<file path="config.mk">
export PLATFORM = asap7
export DESIGN_NAME = mem_access_stage
export DESIGN_NICKNAME = d
export VERILOG_FILES = /design/src/rtl/mips_pkg.sv /design/src/rtl/mem_wait_timer.sv /design/src/rtl/mem_access_stage.sv
export SDC_FILE = /design/constraint.sdc
export NUM_CORES = 1
export LEC_CHECK = 0
export BUFFER_PORTS_ARGS = -buffer_cell BUFx4_ASAP7_75t_R
export CORE_ASPECT_RATIO = 1.75
export CORE_MARGIN = 1
export CORE_UTILIZATION = 50
export CORNER = TC
export CTS_CLUSTER_SIZE = 12
export DETAILED_ROUTE_END_ITERATION = 12
export PLACE_DENSITY = 0.88
export SLEW_MARGIN = 10
export SYNTH_ARGS = -nofsm -noshare
export SYNTH_HDL_FRONTEND = slang
export SYNTH_HIERARCHICAL = 1
export SYNTH_MINIMUM_KEEP_SIZE = 0
export SYNTH_SLANG_ARGS = --single-unit
</file>
<file path="constraint.sdc">
# times in ps, capacitances in fF
create_clock -name clk -period 452 [get_ports clk]
set_input_delay 90.4 -clock clk [delete_from_list [all_inputs] [get_ports clk]]
set_output_delay 90.4 -clock clk [all_outputs]
set_load 10 [all_outputs]
</file>
<file path="src/rtl/mips_pkg.sv">
// Shared definitions for the MIPS core pipeline: widths, memory-stage
// state encoding, execute opcodes and small address helpers.
package mips_pkg;

    localparam int WORD_W = 32;
    localparam int REG_W  = 5;

    // Memory-access stage state encoding
    typedef enum logic [0:0] {
        ST_IDLE   = 1'b0,
        ST_ACCESS = 1'b1
    } mem_state_t;

    // Execute-stage operation codes
    localparam logic [3:0] EXE_ADD = 4'd0;
    localparam logic [3:0] EXE_SUB = 4'd1;
    localparam logic [3:0] EXE_AND = 4'd2;
    localparam logic [3:0] EXE_OR  = 4'd3;
    localparam logic [3:0] EXE_XOR = 4'd4;
    localparam logic [3:0] EXE_NOR = 4'd5;
    localparam logic [3:0] EXE_SLT = 4'd6;
    localparam logic [3:0] EXE_SLL = 4'd7;
    localparam logic [3:0] EXE_SRL = 4'd8;
    localparam logic [3:0] EXE_SRA = 4'd9;
    localparam logic [3:0] EXE_LUI = 4'd10;

    // True when a byte address points at the start of a 32-bit word
    function automatic logic word_aligned(input logic [WORD_W-1:0] addr);
        return (addr[1:0] == 2'b00);
    endfunction

    // Register $zero is hard-wired, so writes to it are always suppressed
    function automatic logic reg_writable(input logic [REG_W-1:0] r, input logic en);
        return en && (r != 5'd0);
    endfunction

endpackage

</file>
<file path="src/rtl/mem_wait_timer.sv">
// Counts ACCESS cycles spent waiting for dmem_ready and flags the last
// allowed cycle before the transaction is declared a bus error.
module mem_wait_timer #(
    parameter int WAIT_MAX = 16
) (
    input  logic clk,
    input  logic rst,
    input  logic clear,
    input  logic enable,
    output logic terminal
);

    localparam logic [7:0] LAST_COUNT = 8'(WAIT_MAX - 1);

    logic [7:0] count_r;

    // Wait counter: cleared outside ACCESS, counts up while waiting, holds at the last value
    always_ff @(posedge clk) begin
        if (rst) begin
            count_r <= 8'd0;
        end else if (clear) begin
            count_r <= 8'd0;
        end else if (enable && (count_r != LAST_COUNT)) begin
            count_r <= count_r + 8'd1;
        end else begin
            count_r <= count_r;
        end
    end

    assign terminal = enable && (count_r == LAST_COUNT);

endmodule

</file>
<file path="src/rtl/mem_access_stage.sv">
// Memory-access stage: runs LW/SW on the ready-handshaked data port, stalls
// execute while a transaction is outstanding and emits one registered
// writeback record per accepted instruction.
module mem_access_stage
    import mips_pkg::*;
#(
    parameter int WAIT_MAX = 16
) (
    input  logic              clk,
    input  logic              rst,
    input  logic              ex_valid,
    input  logic [REG_W-1:0]  ex_write_r,
    input  logic              ex_write_en,
    input  logic [WORD_W-1:0] ex_write_data,
    input  logic              ex_read_mm,
    input  logic              ex_write_mm,
    input  logic [WORD_W-1:0] ex_mm_addr,
    input  logic [WORD_W-1:0] ex_store_data,
    output logic              mem_busy,
    output logic              dmem_req,
    output logic              dmem_we,
    output logic [WORD_W-1:0] dmem_addr,
    output logic [WORD_W-1:0] dmem_wdata,
    input  logic              dmem_ready,
    input  logic [WORD_W-1:0] dmem_rdata,
    output logic              wb_valid,
    output logic [REG_W-1:0]  wb_r,
    output logic              wb_en,
    output logic [WORD_W-1:0] wb_data,
    output logic              addr_err,
    output logic              bus_err
);

    mem_state_t        state_r;
    logic              mem_busy_r;
    logic              dmem_req_r;
    logic              dmem_we_r;
    logic [WORD_W-1:0] dmem_addr_r;
    logic [WORD_W-1:0] dmem_wdata_r;
    logic [REG_W-1:0]  lat_r_r;
    logic              lat_en_r;
    logic              wb_valid_r;
    logic [REG_W-1:0]  wb_r_r;
    logic              wb_en_r;
    logic [WORD_W-1:0] wb_data_r;
    logic              addr_err_r;
    logic              bus_err_r;

    logic              timer_clear_s;
    logic              timer_enable_s;
    logic              timeout_s;
    logic              is_mem_op_s;
    logic              mem_op_ok_s;

    // Decode of the instruction offered by execute
    always_comb begin
        is_mem_op_s = ex_read_mm || ex_write_mm;
        mem_op_ok_s = (ex_read_mm ^ ex_write_mm) && word_aligned(ex_mm_addr);
    end

    // The timer only runs during ACCESS and is held at zero otherwise
    always_comb begin
        timer_clear_s  = (state_r == ST_IDLE);
        timer_enable_s = (state_r == ST_ACCESS);
    end

    mem_wait_timer #(
        .WAIT_MAX (WAIT_MAX)
    ) u_wait_timer (
        .clk      (clk),
        .rst      (rst),
        .clear    (timer_clear_s),
        .enable   (timer_enable_s),
        .terminal (timeout_s)
    );

    // Stage FSM with transaction latches and registered writeback record
    always_ff @(posedge clk) begin
        if (rst) begin
            state_r      <= ST_IDLE;
            mem_busy_r   <= 1'b0;
            dmem_req_r   <= 1'b0;
            dmem_we_r    <= 1'b0;
            dmem_addr_r  <= 32'd0;
            dmem_wdata_r <= 32'd0;
            lat_r_r      <= 5'd0;
            lat_en_r     <= 1'b0;
            wb_valid_r   <= 1'b0;
            wb_r_r       <= 5'd0;
            wb_en_r      <= 1'b0;
            wb_data_r    <= 32'd0;
            addr_err_r   <= 1'b0;
            bus_err_r    <= 1'b0;
        end else begin
            // Pulses default low; the branches below raise them for one cycle
            wb_valid_r <= 1'b0;
            addr_err_r <= 1'b0;
            bus_err_r  <= 1'b0;
            case (state_r)
                ST_IDLE: begin
                    if (ex_valid && !is_mem_op_s) begin
                        wb_valid_r <= 1'b1;
                        wb_r_r     <= ex_write_r;
                        wb_en_r    <= reg_writable(ex_write_r, ex_write_en);
                        wb_data_r  <= ex_write_data;
                    end else if (ex_valid && mem_op_ok_s) begin
                        state_r      <= ST_ACCESS;
                        mem_busy_r   <= 1'b1;
                        dmem_req_r   <= 1'b1;
                        dmem_we_r    <= ex_write_mm;
                        dmem_addr_r  <= ex_mm_addr;
                        dmem_wdata_r <= ex_store_data;
                        lat_r_r      <= ex_write_r;
                        lat_en_r     <= ex_write_en;
                    end else if (ex_valid) begin
                        // Misaligned or contradictory memory op: report, never touch the bus
                        wb_valid_r <= 1'b1;
                        wb_r_r     <= ex_write_r;
                        wb_en_r    <= 1'b0;
                        wb_data_r  <= ex_mm_addr;
                        addr_err_r <= 1'b1;
                    end else begin
                        state_r <= ST_IDLE;
                    end
                end
                ST_ACCESS: begin
                    if (dmem_ready) begin
                        // Ready takes priority over a timeout in the same cycle
                        state_r    <= ST_IDLE;
                        mem_busy_r <= 1'b0;
                        dmem_req_r <= 1'b0;
                        dmem_we_r  <= 1'b0;
                        wb_valid_r <= 1'b1;
                        wb_r_r     <= lat_r_r;
                        if (dmem_we_r) begin
                            wb_en_r   <= 1'b0;
                            wb_data_r <= dmem_addr_r;
                        end else begin
                            wb_en_r   <= reg_writable(lat_r_r, lat_en_r);
                            wb_data_r <= dmem_rdata;
                        end
                    end else if (timeout_s) begin
                        state_r    <= ST_IDLE;
                        mem_busy_r <= 1'b0;
                        dmem_req_r <= 1'b0;
                        dmem_we_r  <= 1'b0;
                        wb_valid_r <= 1'b1;
                        wb_r_r     <= lat_r_r;
                        wb_en_r    <= 1'b0;
                        wb_data_r  <= dmem_addr_r;
                        bus_err_r  <= 1'b1;
                    end else begin
                        state_r <= ST_ACCESS;
                    end
                end
                default: begin
                    state_r    <= ST_IDLE;
                    mem_busy_r <= 1'b0;
                    dmem_req_r <= 1'b0;
                    dmem_we_r  <= 1'b0;
                end
            endcase
        end
    end

    assign mem_busy   = mem_busy_r;
    assign dmem_req   = dmem_req_r;
    assign dmem_we    = dmem_we_r;
    assign dmem_addr  = dmem_addr_r;
    assign dmem_wdata = dmem_wdata_r;
    assign wb_valid   = wb_valid_r;
    assign wb_r       = wb_r_r;
    assign wb_en      = wb_en_r;
    assign wb_data    = wb_data_r;
    assign addr_err   = addr_err_r;
    assign bus_err    = bus_err_r;

endmodule

</file>
==> results of run 1 <==
sequential cells by signal (all words and copies together), names as in the netlist:
name	cells
addr_err	1
bus_err	1
dmem_addr	32
dmem_req	1
dmem_wdata	32
dmem_we	1
lat_en_r	1
lat_r_r	5
state_r	1
u_wait_timer/count_r	8
wb_data	32
wb_en	1
wb_r	5
wb_valid	1
area by class of cell:
type                            count  area [um^2]  share of cell area, %
Multi-Input combinational cell    421         43.6                   36.3
Timing Repair Buffer              258         26.2                   21.8
Clock inverter                      7        0.569                  0.473
Inverter                          122         5.39                   4.49
Tap cell                          130         3.79                   3.15
Clock buffer                       25         5.03                   4.19
Sequential cell                   122         35.6                   29.6
report_power, final:
group	leakage, nW	switching (mW)	internal, mW
Clock	8.13	0.139	0.236
Sequential	27.1	0.00700	0.344
Combinational	88.2	0.111	0.0880
worst max-delay path by stage:
stage / cells past startpoint / end / slack, ps / startpoint
floorplan: 8 / wb_data[10] / 107 / state_r
global placement: 5 / wb_data[1] / 94 / state_r
detailed placement: 5 / wb_data[1] / 91 / state_r
CTS: 2 / dmem_we / 90 / dmem_we
global route: 5 / wb_data[23] / 74 / state_r
finish: 5 / wb_data[23] / 84 / state_r
kinds of logic after synthesis:
logic type / count (synthesis) / share of synthesized area [%]
AO/OA/AOI/OAI: 170 / 23.3
XOR/XNOR: 1 / 0.195
buffers and inverters: 183 / 11.9
flip-flops: 122 / 39.6
AND/OR/NAND/NOR: 250 / 25.1
layer usage:
layer	GRT usage, %	wire length [um]	vias up
M1	-	-	2926
M2	24.1	770	4011
M3	25.5	1220	617
M4	3.83	254	198
M5	8.14	265	0
M6	0	0	0
M7	0	0	-
placed cells by master, fill, tap and decap left out, types with 2 or more instances in the layout:
cell	count
INVx3_ASAP7_75t_R	6
OAI21x1_ASAP7_75t_R	3
OA211x2_ASAP7_75t_R	70
AOI21x1_ASAP7_75t_R	5
OA21x2_ASAP7_75t_R	16
INVx1_ASAP7_75t_R	119
AOI211x1_ASAP7_75t_R	2
BUFx4f_ASAP7_75t_R	2
BUFx24_ASAP7_75t_R	2
INVx5_ASAP7_75t_R	2
OA31x2_ASAP7_75t_R	2
AO21x1_ASAP7_75t_R	6
AO32x1_ASAP7_75t_R	24
INVx2_ASAP7_75t_R	2
OR2x2_ASAP7_75t_R	63
AO32x2_ASAP7_75t_R	8
AO221x1_ASAP7_75t_R	32
NOR2x1_ASAP7_75t_R	43
BUFx10_ASAP7_75t_R	18
DFFHQNx1_ASAP7_75t_R	121
BUFx3_ASAP7_75t_R	10
BUFx2_ASAP7_75t_R	2
OR5x1_ASAP7_75t_R	2
AND5x1_ASAP7_75t_R	4
OR4x1_ASAP7_75t_R	4
OR3x1_ASAP7_75t_R	36
BUFx4_ASAP7_75t_R	248
AND3x1_ASAP7_75t_R	41
NAND2x1_ASAP7_75t_R	13
AND2x2_ASAP7_75t_R	35
AND4x1_ASAP7_75t_R	4
worst max-delay path: stages, from the launching register on:
cell,delay (ps)
DFFHQNx2_ASAP7_75t_R,90
INVx2_ASAP7_75t_R,18
BUFx3_ASAP7_75t_R,63
OAI21x1_ASAP7_75t_R,61
AND3x4_ASAP7_75t_R,66
AO32x2_ASAP7_75t_R,50
==> flow_results.org, run 1 <==
** Synthesis
- Synthesized netlist net count :: about 870
- In this run, distinct cell masters in the synthesized netlist total 35.
- Dividing the synthesized area by the synthesized cell count gives 0.124 um^2.
- Largest area contributor in the netlist :: DFFHQNx1_ASAP7_75t_R
- Sequential-to-total area share from yosys stat :: just under 40%
- Top-count cell post-synth :: DFFHQNx1_ASAP7_75t_R
- Summed over its instances, the top area cell type makes up 39.6% of the synthesized netlist area.
- For this run, the leading register cell type out of synthesis is DFFHQNx1_ASAP7_75t_R.
- After synthesis, the share of flip-flops with an asynchronous set or reset is 0%.
- #FFs+latches synth :: between 100 and 150
- Most used standard cells in the synthesized netlist :: DFFHQNx1_ASAP7_75t_R (122), INVx1_ASAP7_75t_R (120), OA211x2_ASAP7_75t_R (70), OR2x2_ASAP7_75t_R (63), NOR2x1_ASAP7_75t_R (43)
- Yosys attributes the largest share of cell area to DFFHQNx1_ASAP7_75t_R (40%), OA211x2_ASAP7_75t_R (9.1%), OR2x2_ASAP7_75t_R (6.1%).
- Warnings, synthesis :: 33
- Count of mapped cells out of synthesis :: slightly above 700
- Cell area after synthesis :: about 90 um^2

** Floorplanning
- After floorplanning, the core was sized to cover ~180 um^2.
- I/O Pins :: between 200 and 250
- Initial Utilization :: 50.7%
- The die covers approximately 240 um^2.
- Number of placement rows :: between 60 and 70
- The die is 12.1 um wide.
- Floorplan die height :: between 15 and 20 um

** STA
- The worst path needs approximately 370 ps of the cycle, external delays included.
- Max Clock Skew :: ~5.2 ps
- In the final timing run, aggregate negative setup slack is 0 ps.
- The worst pin sits at a relative slew slack of between 50% and 60%.
- For the pin with the worst max-slew slack, the measured transition is between 100 and 150 ps.
- Setup slack on the critical path of the routed design comes to 84.0 ps.
- Final Hold Slack :: ~34 ps
- Dividing the final minimum period by the clock period gives between 80% and 90%.
- Timing-limited maximum frequency :: roughly 2700 MHz
- Final Max Slew Viols :: 0
- The hold violation total from the final report was 0.
- Setup repair after global routing left no endpoint under its margin.
- Number of failing setup endpoints in the final timing report :: 0

** Clock tree
- The later pin in the worst-skew pair is clocked with a latency of 83 ps.
- Sinks on Clock Net :: 122
- TritonCTS clock tree :: done
- Clock slew at reported path FFs :: 15 ps
- TritonCTS Buffers :: 17
- After clock tree synthesis, the flow added hold-fix buffers numbering 0.
- The number of gates resized after CTS was 0.
- Setup fix buffers added after clock tree synthesis :: 0
- The H-tree was split into 4 levels.
- Number of buffers on the longest clock path :: 2
- In this run the clock root is driven by a BUFx4_ASAP7_75t_R.

** Pwr
- Power after layout :: just over 0.9 mW
- Power density cells :: 7700 nW/um^2
- IR analysis of the VDD net gives a maximum drop of about 4.3 mV.
- For this design the static power due to leakage is around 120 nW.

** Detailed routing
- For this run, design rule violations remaining after detail routing come to 0.
- Wires add up to about 2500 um.
- Detailed Routing Iterations Pass 1 :: 4
- The count of nets left with antenna violations once routing finished came out at 0.
- Summing over every cut layer, the via total after detailed routing is 7,752.
- Post-DR vias/cell :: between 7 and 8
- Dividing the detail-routed wire length by the instance count gives between 2 and 2.5 um.
- The first routing iteration left between 150 and 200 violations.

** Finish
- Count of antenna diodes in the layout :: 0
- Synth-to-Final Area Change :: 33.8%
- Final nets :: 1,082
- The finished layout holds ~1.1k standard cells, fillers aside.
- Final std cell area, no fill :: between 100 and 150 um^2
- Fraction of final layout cells with drive strength greater than 1 :: between 50% and 60%
- For this run, the share of the core covered by cells in the final layout is 67.8%.
- The layout has ~950 filler cells.

** Critical path
- STA classifies the critical path startpoint as a flop.
- The setup path with the least slack is of type flop to flop.
- At the worst endpoint, the required time is 526 ps.
- The worst setup path is captured at a flop.
- In this run the register-to-register setup slack is ~84 ps.
- RR Endpoint :: wb_data[23]
- In this run the worst path has a maximum fanout of between 40 and 50.
- Worst r2r path cells :: 5
- For the worst setup path, the data arrival time is approximately 440 ps.
- The worst register-to-register path begins at state_r.

** Min path
- The worst hold path belongs to the class input pin to flop.
- In this run the most critical hold path is launched from rst.
- The worst hold path passes through 2 cells.
- Hold Path Sink :: state_r

** Placed design
- The congestion estimate from routability-driven global placement came to roughly 0.56.
- Placement Setup Slack :: ~91 ps
- Area after DPL :: 115 um^2
- Input and output buffers added on the ports amount to 247.
- Total half-perimeter wirelength after legalization and detailed placement :: about 1800 um
- Placed cells :: between 1k and 1.5k

** GRT
- The number of global-route vias before repair came to between 7k and 8k.
- First-pass GRT wire length :: 3780 um
- Entering global routing, the biggest net connects 50 pins.
- Global routing consumed, over all layers together, between 10% and 20% of the routing resources.
- Summed over all layers, the global routing overflow is 0.

** Job
- Max-capacitance violation count :: 0

** Outcome
- The run finished with clean final reports.
Power figures use the tool's default switching activity.
==> run 2, diff against run 1 <==
--- a/config.mk
+++ b/config.mk
@@ -5,6 +5,7 @@
 export SDC_FILE = /design/constraint.sdc
 export NUM_CORES = 1
 export LEC_CHECK = 0
+export ABC_AREA = 1
 export BUFFER_PORTS_ARGS = -buffer_cell BUFx4_ASAP7_75t_R
 export CORE_ASPECT_RATIO = 1.75
 export CORE_MARGIN = 1
@@ -12,7 +13,7 @@
 export CORNER = TC
 export CTS_CLUSTER_SIZE = 12
 export DETAILED_ROUTE_END_ITERATION = 12
-export PLACE_DENSITY = 0.88
+export PLACE_DENSITY = 0.86
 export SLEW_MARGIN = 10
 export SYNTH_ARGS = -nofsm -noshare
 export SYNTH_HDL_FRONTEND = slang
==> constraint.sdc (replaced) <==
# times in ps, capacitances in fF
create_clock -name clk -period 340 [get_ports clk]
set_input_delay 68 -clock clk [delete_from_list [all_inputs] [get_ports clk]]
set_output_delay 68 -clock clk [all_outputs]
set_load 10 [all_outputs]
==> run 2 against run 1 <==
Against the previous run:
- worst hold slack got worse by 18 ps
- register-to-register slack got worse by 67 ps
- critical path depth increased by 5
- die area increased by 15%
- routed wire length decreased by 0.48%
- sequential power increased by 32%
==> flow_results.org, run 2 <==
** Placed design
- The number of placed cells counting well taps came to 1,262 (was 1,053).
- Total half-perimeter wirelength after legalization and detailed placement :: 1900 um (was 1780 um)
- Area after DPL :: 133 um^2 (was 115 um^2)
- Placer congestion estimate :: 0.561 (about the same)
- The number of input and output port buffers inserted was 247 (unchanged).

** Critical path
- The maximum fanout along the worst path is 14 (was 43).
- Delay of the slowest critical-path stage :: 63 ps (was 90 ps)
- Arrival time worst endpoint :: 391 ps (was 442 ps)
- The number of buffers and inverters on the critical path was 2 (unchanged).
- The cell at the slowest stage of the critical path is DFFHQNx1_ASAP7_75t_R (was DFFHQNx2_ASAP7_75t_R).
- Worst path top cell family by delay :: simple AND/OR/NAND/NOR gates (was compound AO/OA/AOI/OAI gates)
- Critical path class :: flop to flop (unchanged)
- The startpoint type of the worst setup path was a flop (unchanged).
- Worst EP required :: 409 ps (was 526 ps)
- Cells along the critical path :: NOR2x1 -> AND2x4 -> NAND2x2 -> NOR2x1 -> OAI21x1 -> INVx1 -> AOI21x1 -> BUFx3 -> AOI21x1 -> NOR2x1 (was INVx2 -> BUFx3 -> OAI21x1 -> AND3x4 -> AO32x2)
- Critical Path Most Common Cell :: NOR2x1_ASAP7_75t_R
- Worst setup EP type :: flop (unchanged)

** Synthesis
- Compound-cell area share of the yosys netlist :: 30.2% (was 23.3%)
- Most used standard cells in the synthesized netlist: INVx1_ASAP7_75t_R (153), AOI21x1_ASAP7_75t_R (138), NOR2x1_ASAP7_75t_R (130), DFFHQNx1_ASAP7_75t_R (122), NAND2x1_ASAP7_75t_R (107) (was DFFHQNx1_ASAP7_75t_R (122), INVx1_ASAP7_75t_R (120), OA211x2_ASAP7_75t_R (70), OR2x2_ASAP7_75t_R (63), NOR2x1_ASAP7_75t_R (43)).
- The area fraction in and, or, nand and nor cells after synthesis came to 24.0% (was 25.1%).
- The xor/xnor cell area share of the yosys netlist came to 0.773% (was 0.195%).
- The adder and majority gate portion of the synthesized area is 0% (unchanged).
- The dominant combinational cell family by area after synthesis is compound AO/OA/AOI/OAI gates (was simple AND/OR/NAND/NOR gates).
- The average footprint of a synthesized cell is 0.116 um^2 (was 0.124 um^2).
- Sequential-to-total area share from yosys stat :: 33.7% (was 39.6%)
- Top-area cell type share of the netlist area :: 33.7% (was 39.6%)
- Synthesized netlist net count :: 1,048 (was 866)
- Warnings, synthesis :: 33 (unchanged)
- Cell area after synthesis :: 106 um^2 (was 89.8 um^2)
- The cell with the most instances after synthesis is INVx1_ASAP7_75t_R (was DFFHQNx1_ASAP7_75t_R).
- The biggest area consumer among synthesized cells is DFFHQNx1_ASAP7_75t_R (unchanged).
- Flip-flop cell with the highest count after synthesis :: DFFHQNx1_ASAP7_75t_R (unchanged)
- #FFs+latches synth :: 122 (unchanged)
- The fraction of registers with async set or reset after synthesis came to 0% (unchanged).
- The synthesized netlist cell count is 908 (was 726).
- Synth area leaders :: DFFHQNx1_ASAP7_75t_R (34%), AOI21x1_ASAP7_75t_R (15%), NOR2x1_ASAP7_75t_R (11%) (was DFFHQNx1_ASAP7_75t_R (40%), OA211x2_ASAP7_75t_R (9.1%), OR2x2_ASAP7_75t_R (6.1%))
- Number of distinct library cell variants in the gate-level netlist after synthesis :: 28 (was 35)

** STA
- The number of max-slew violations in the final report was 0 (unchanged).
- The hold violation total from the final report is 0 (unchanged).
- The transition time at the pin with the least slew margin came to 196 ps (was 141 ps).
- The final critical path time including I/O delays and setup is 323 ps (was 368 ps).
- The worst slew slack as a fraction of its limit came to 38.9% (was 55.8%).
- The final setup violation count was 0 (unchanged).
- Timing-limited maximum frequency :: 3100 MHz (was 2720 MHz)
- The post-route fraction of the period consumed by the critical path is 95.0% (was 81.4%).
- The total negative setup slack came to 0 ps (unchanged).
- Setup repair after global routing missed its margin: no (unchanged).
- The worst clock skew came to 5.87 ps (was 5.16 ps).

** Pwr
- Power density cells :: 9040 nW/um^2 (was 7700 nW/um^2)
- The static leakage is 130 nW (was 123 nW).
- The worst vdd rail ir drop came to 5.43 mV (was 4.31 mV).

** Floorplanning
- Number of placement rows :: 70 (was 65)
- The vertical die dimension is 21.2 um (was 19.7 um).
- The total die area is 276 um^2 (was 239 um^2).
- Width of the chip :: 13.0 um (was 12.1 um)
- The total I/O pin count was 248 (unchanged).
- Initial Utilization :: 51.2% (was 50.7%)
- The core area is 206 um^2 (was 177 um^2).

** Outcome
- Result of the run :: finished, final reports clean (unchanged)

** Clock tree
- The quantity of hold-fixing buffers added after cts came to 0 (unchanged).
- The clock latency at the later pin of the worst-skew pair came to 84 ps (was 83 ps).
- Setup fix buffers added after clock tree synthesis :: 0 (unchanged)
- The number of H-tree levels was 4 (unchanged).
- The number of cells upsized or downsized after cts is 0 (unchanged).
- The largest buffer count on any clock path is 2 (unchanged).
- Sinks on Clock Net :: 122 (unchanged)
- Clock slew at reported path FFs :: 14 ps (was 15 ps)
- The clock tree from TritonCTS was done (unchanged).
- CTS root buf :: BUFx4_ASAP7_75t_R (unchanged)
- The TritonCTS buffer count was 17 (unchanged).

** GRT
- Vias in the first global route :: 8,145 (was 7,286)
- Largest net degree at the start of global routing :: 70 (was 50)
- Global router's overall resource usage :: 11.3% (was 12.6%)
- The global-route congestion overflow total is 0 (unchanged).
- First-pass GRT wire length :: 3960 um (was 3780 um)

** Finish
- The register area is 35.6 um^2 (unchanged).
- Synth-to-Final Area Change :: 30.7% (was 33.8%)
- Final std cell area, no fill :: 138 um^2 (was 120 um^2)
- Fillcell total :: 1,118 (was 946)
- The footprint of the multi-input gates came to 58.0 um^2 (was 43.6 um^2).
- Commonest non-fill, non-tap cells in the layout :: BUFx4_ASAP7_75t_R (248), INVx1_ASAP7_75t_R (153), AOI21x1_ASAP7_75t_R (138) (was BUFx4_ASAP7_75t_R (248), DFFHQNx1_ASAP7_75t_R (121), INVx1_ASAP7_75t_R (119))
- The number of nets in the finished design is 1,281 (was 1,082).
- The number of standard cells in the layout, taps in and fillers out came to 1,292 (was 1,085).
- Most common library cell in the layout ignoring fill and taps :: BUFx4_ASAP7_75t_R (unchanged)
- Count of antenna diodes in the layout :: 0 (unchanged)
- The ratio of cells with drive above 1 in the final layout is 29.2% (was 51.6%).

** Detailed routing
- M3 routed WL :: 1250 um (was 1220 um)
- The final antenna-violating net count was 0 (unchanged).
- The wire length per cell was 1.93 um (was 2.31 um).
- Post-DR vias/cell :: 6.36 (was 7.14)
- Vias :: 8,219 (was 7,752)
- The remaining design rule violation count was 0 (unchanged).
- Length of routed wiring on M2 :: 784 um (was 770 um)
- The total wire length after detailed routing came to 2490 um (was 2510 um).
- Highest layer used for signal routing :: M5 (unchanged)
- Routed M4 length :: 272 um (was 254 um)
- Detailed Routing Iterations Pass 1 :: 5 (was 4)
- The detailed router's first-iteration violation count is 54 (was 188).

** Job
- The max capacitance violation total is 0 (unchanged).

** Min path
- Hold/Removal Path Class :: input pin to flop (unchanged)
==> run 2: metrics by stage <==
step / util (%) / worst slack (ps) / hold slack (ps) / total power, mW
final: 66.9 / 17.1 / 16.0 / 1.25
after CTS: 66.9 / 20.1 / 11.4 / 1.26
after detailed placement: 64.5 / 18.3 / 67.5 / 0.805
after global placement: 64.5 / 21.7 / 68.3 / 0.803
after global routing: 66.9 / 2.41 / 9.29 / 1.28
after floorplan: - / 3.99 / 69.9 / 0.705
==> run 2: final cells by class <==
| class | instances | share of cell area, % |
|---|---|---|
| Multi-Input combinational cell | 570 | 42.0 |
| Sequential cell | 122 | 25.8 |
| Tap cell | 140 | 2.96 |
| Clock inverter | 4 | 0.232 |
| Timing Repair Buffer | 273 | 20.5 |
| Inverter | 157 | 5.06 |
| Clock buffer | 26 | 3.39 |
==> run 2: kinds of logic after synthesis <==
family / count (synthesis)
flops: 122
xor+xnor: 5
simple gates: 274
buf+inv: 216
compound gates: 291
==> run 2: worst paths after layout <==
path,from,end,slack [ps],depth (start not counted)
worst max-delay path,u_wait_timer/count_r[2],wb_data[27],17,10
worst min-delay path,ex_write_r[3],lat_r_r[3],16,3
worst max register to register,u_wait_timer/count_r[2],wb_data[27],17,10
worst min register to register,dmem_addr[18],wb_data[18],68,3
==> run 2: worst register-to-register path: cells and delay by family, from the launching register on <==
kind                   cells  stage delay, ps
and+or+nand+nor            5             111
buffers and inverters      2              57
AOI/OAI and AO/OA          3              77
DFF                        1              63
==> run 2: power breakdown <==
part	switching [mW]	leakage, nW	total [mW]	internal (mW)
clock network	0.176	7.16	0.456	0.281
registers	0.00850	27.2	0.465	0.457
logic	0.202	96.1	0.326	0.124
==> run 2: routing by layer <==
layer	vias to the layer above	GRT usage, %
M7	-	0
M6	0	0
M5	0	5.54
M4	162	4.27
M3	508	23.8
M2	4260	21.5
M1	3289	-
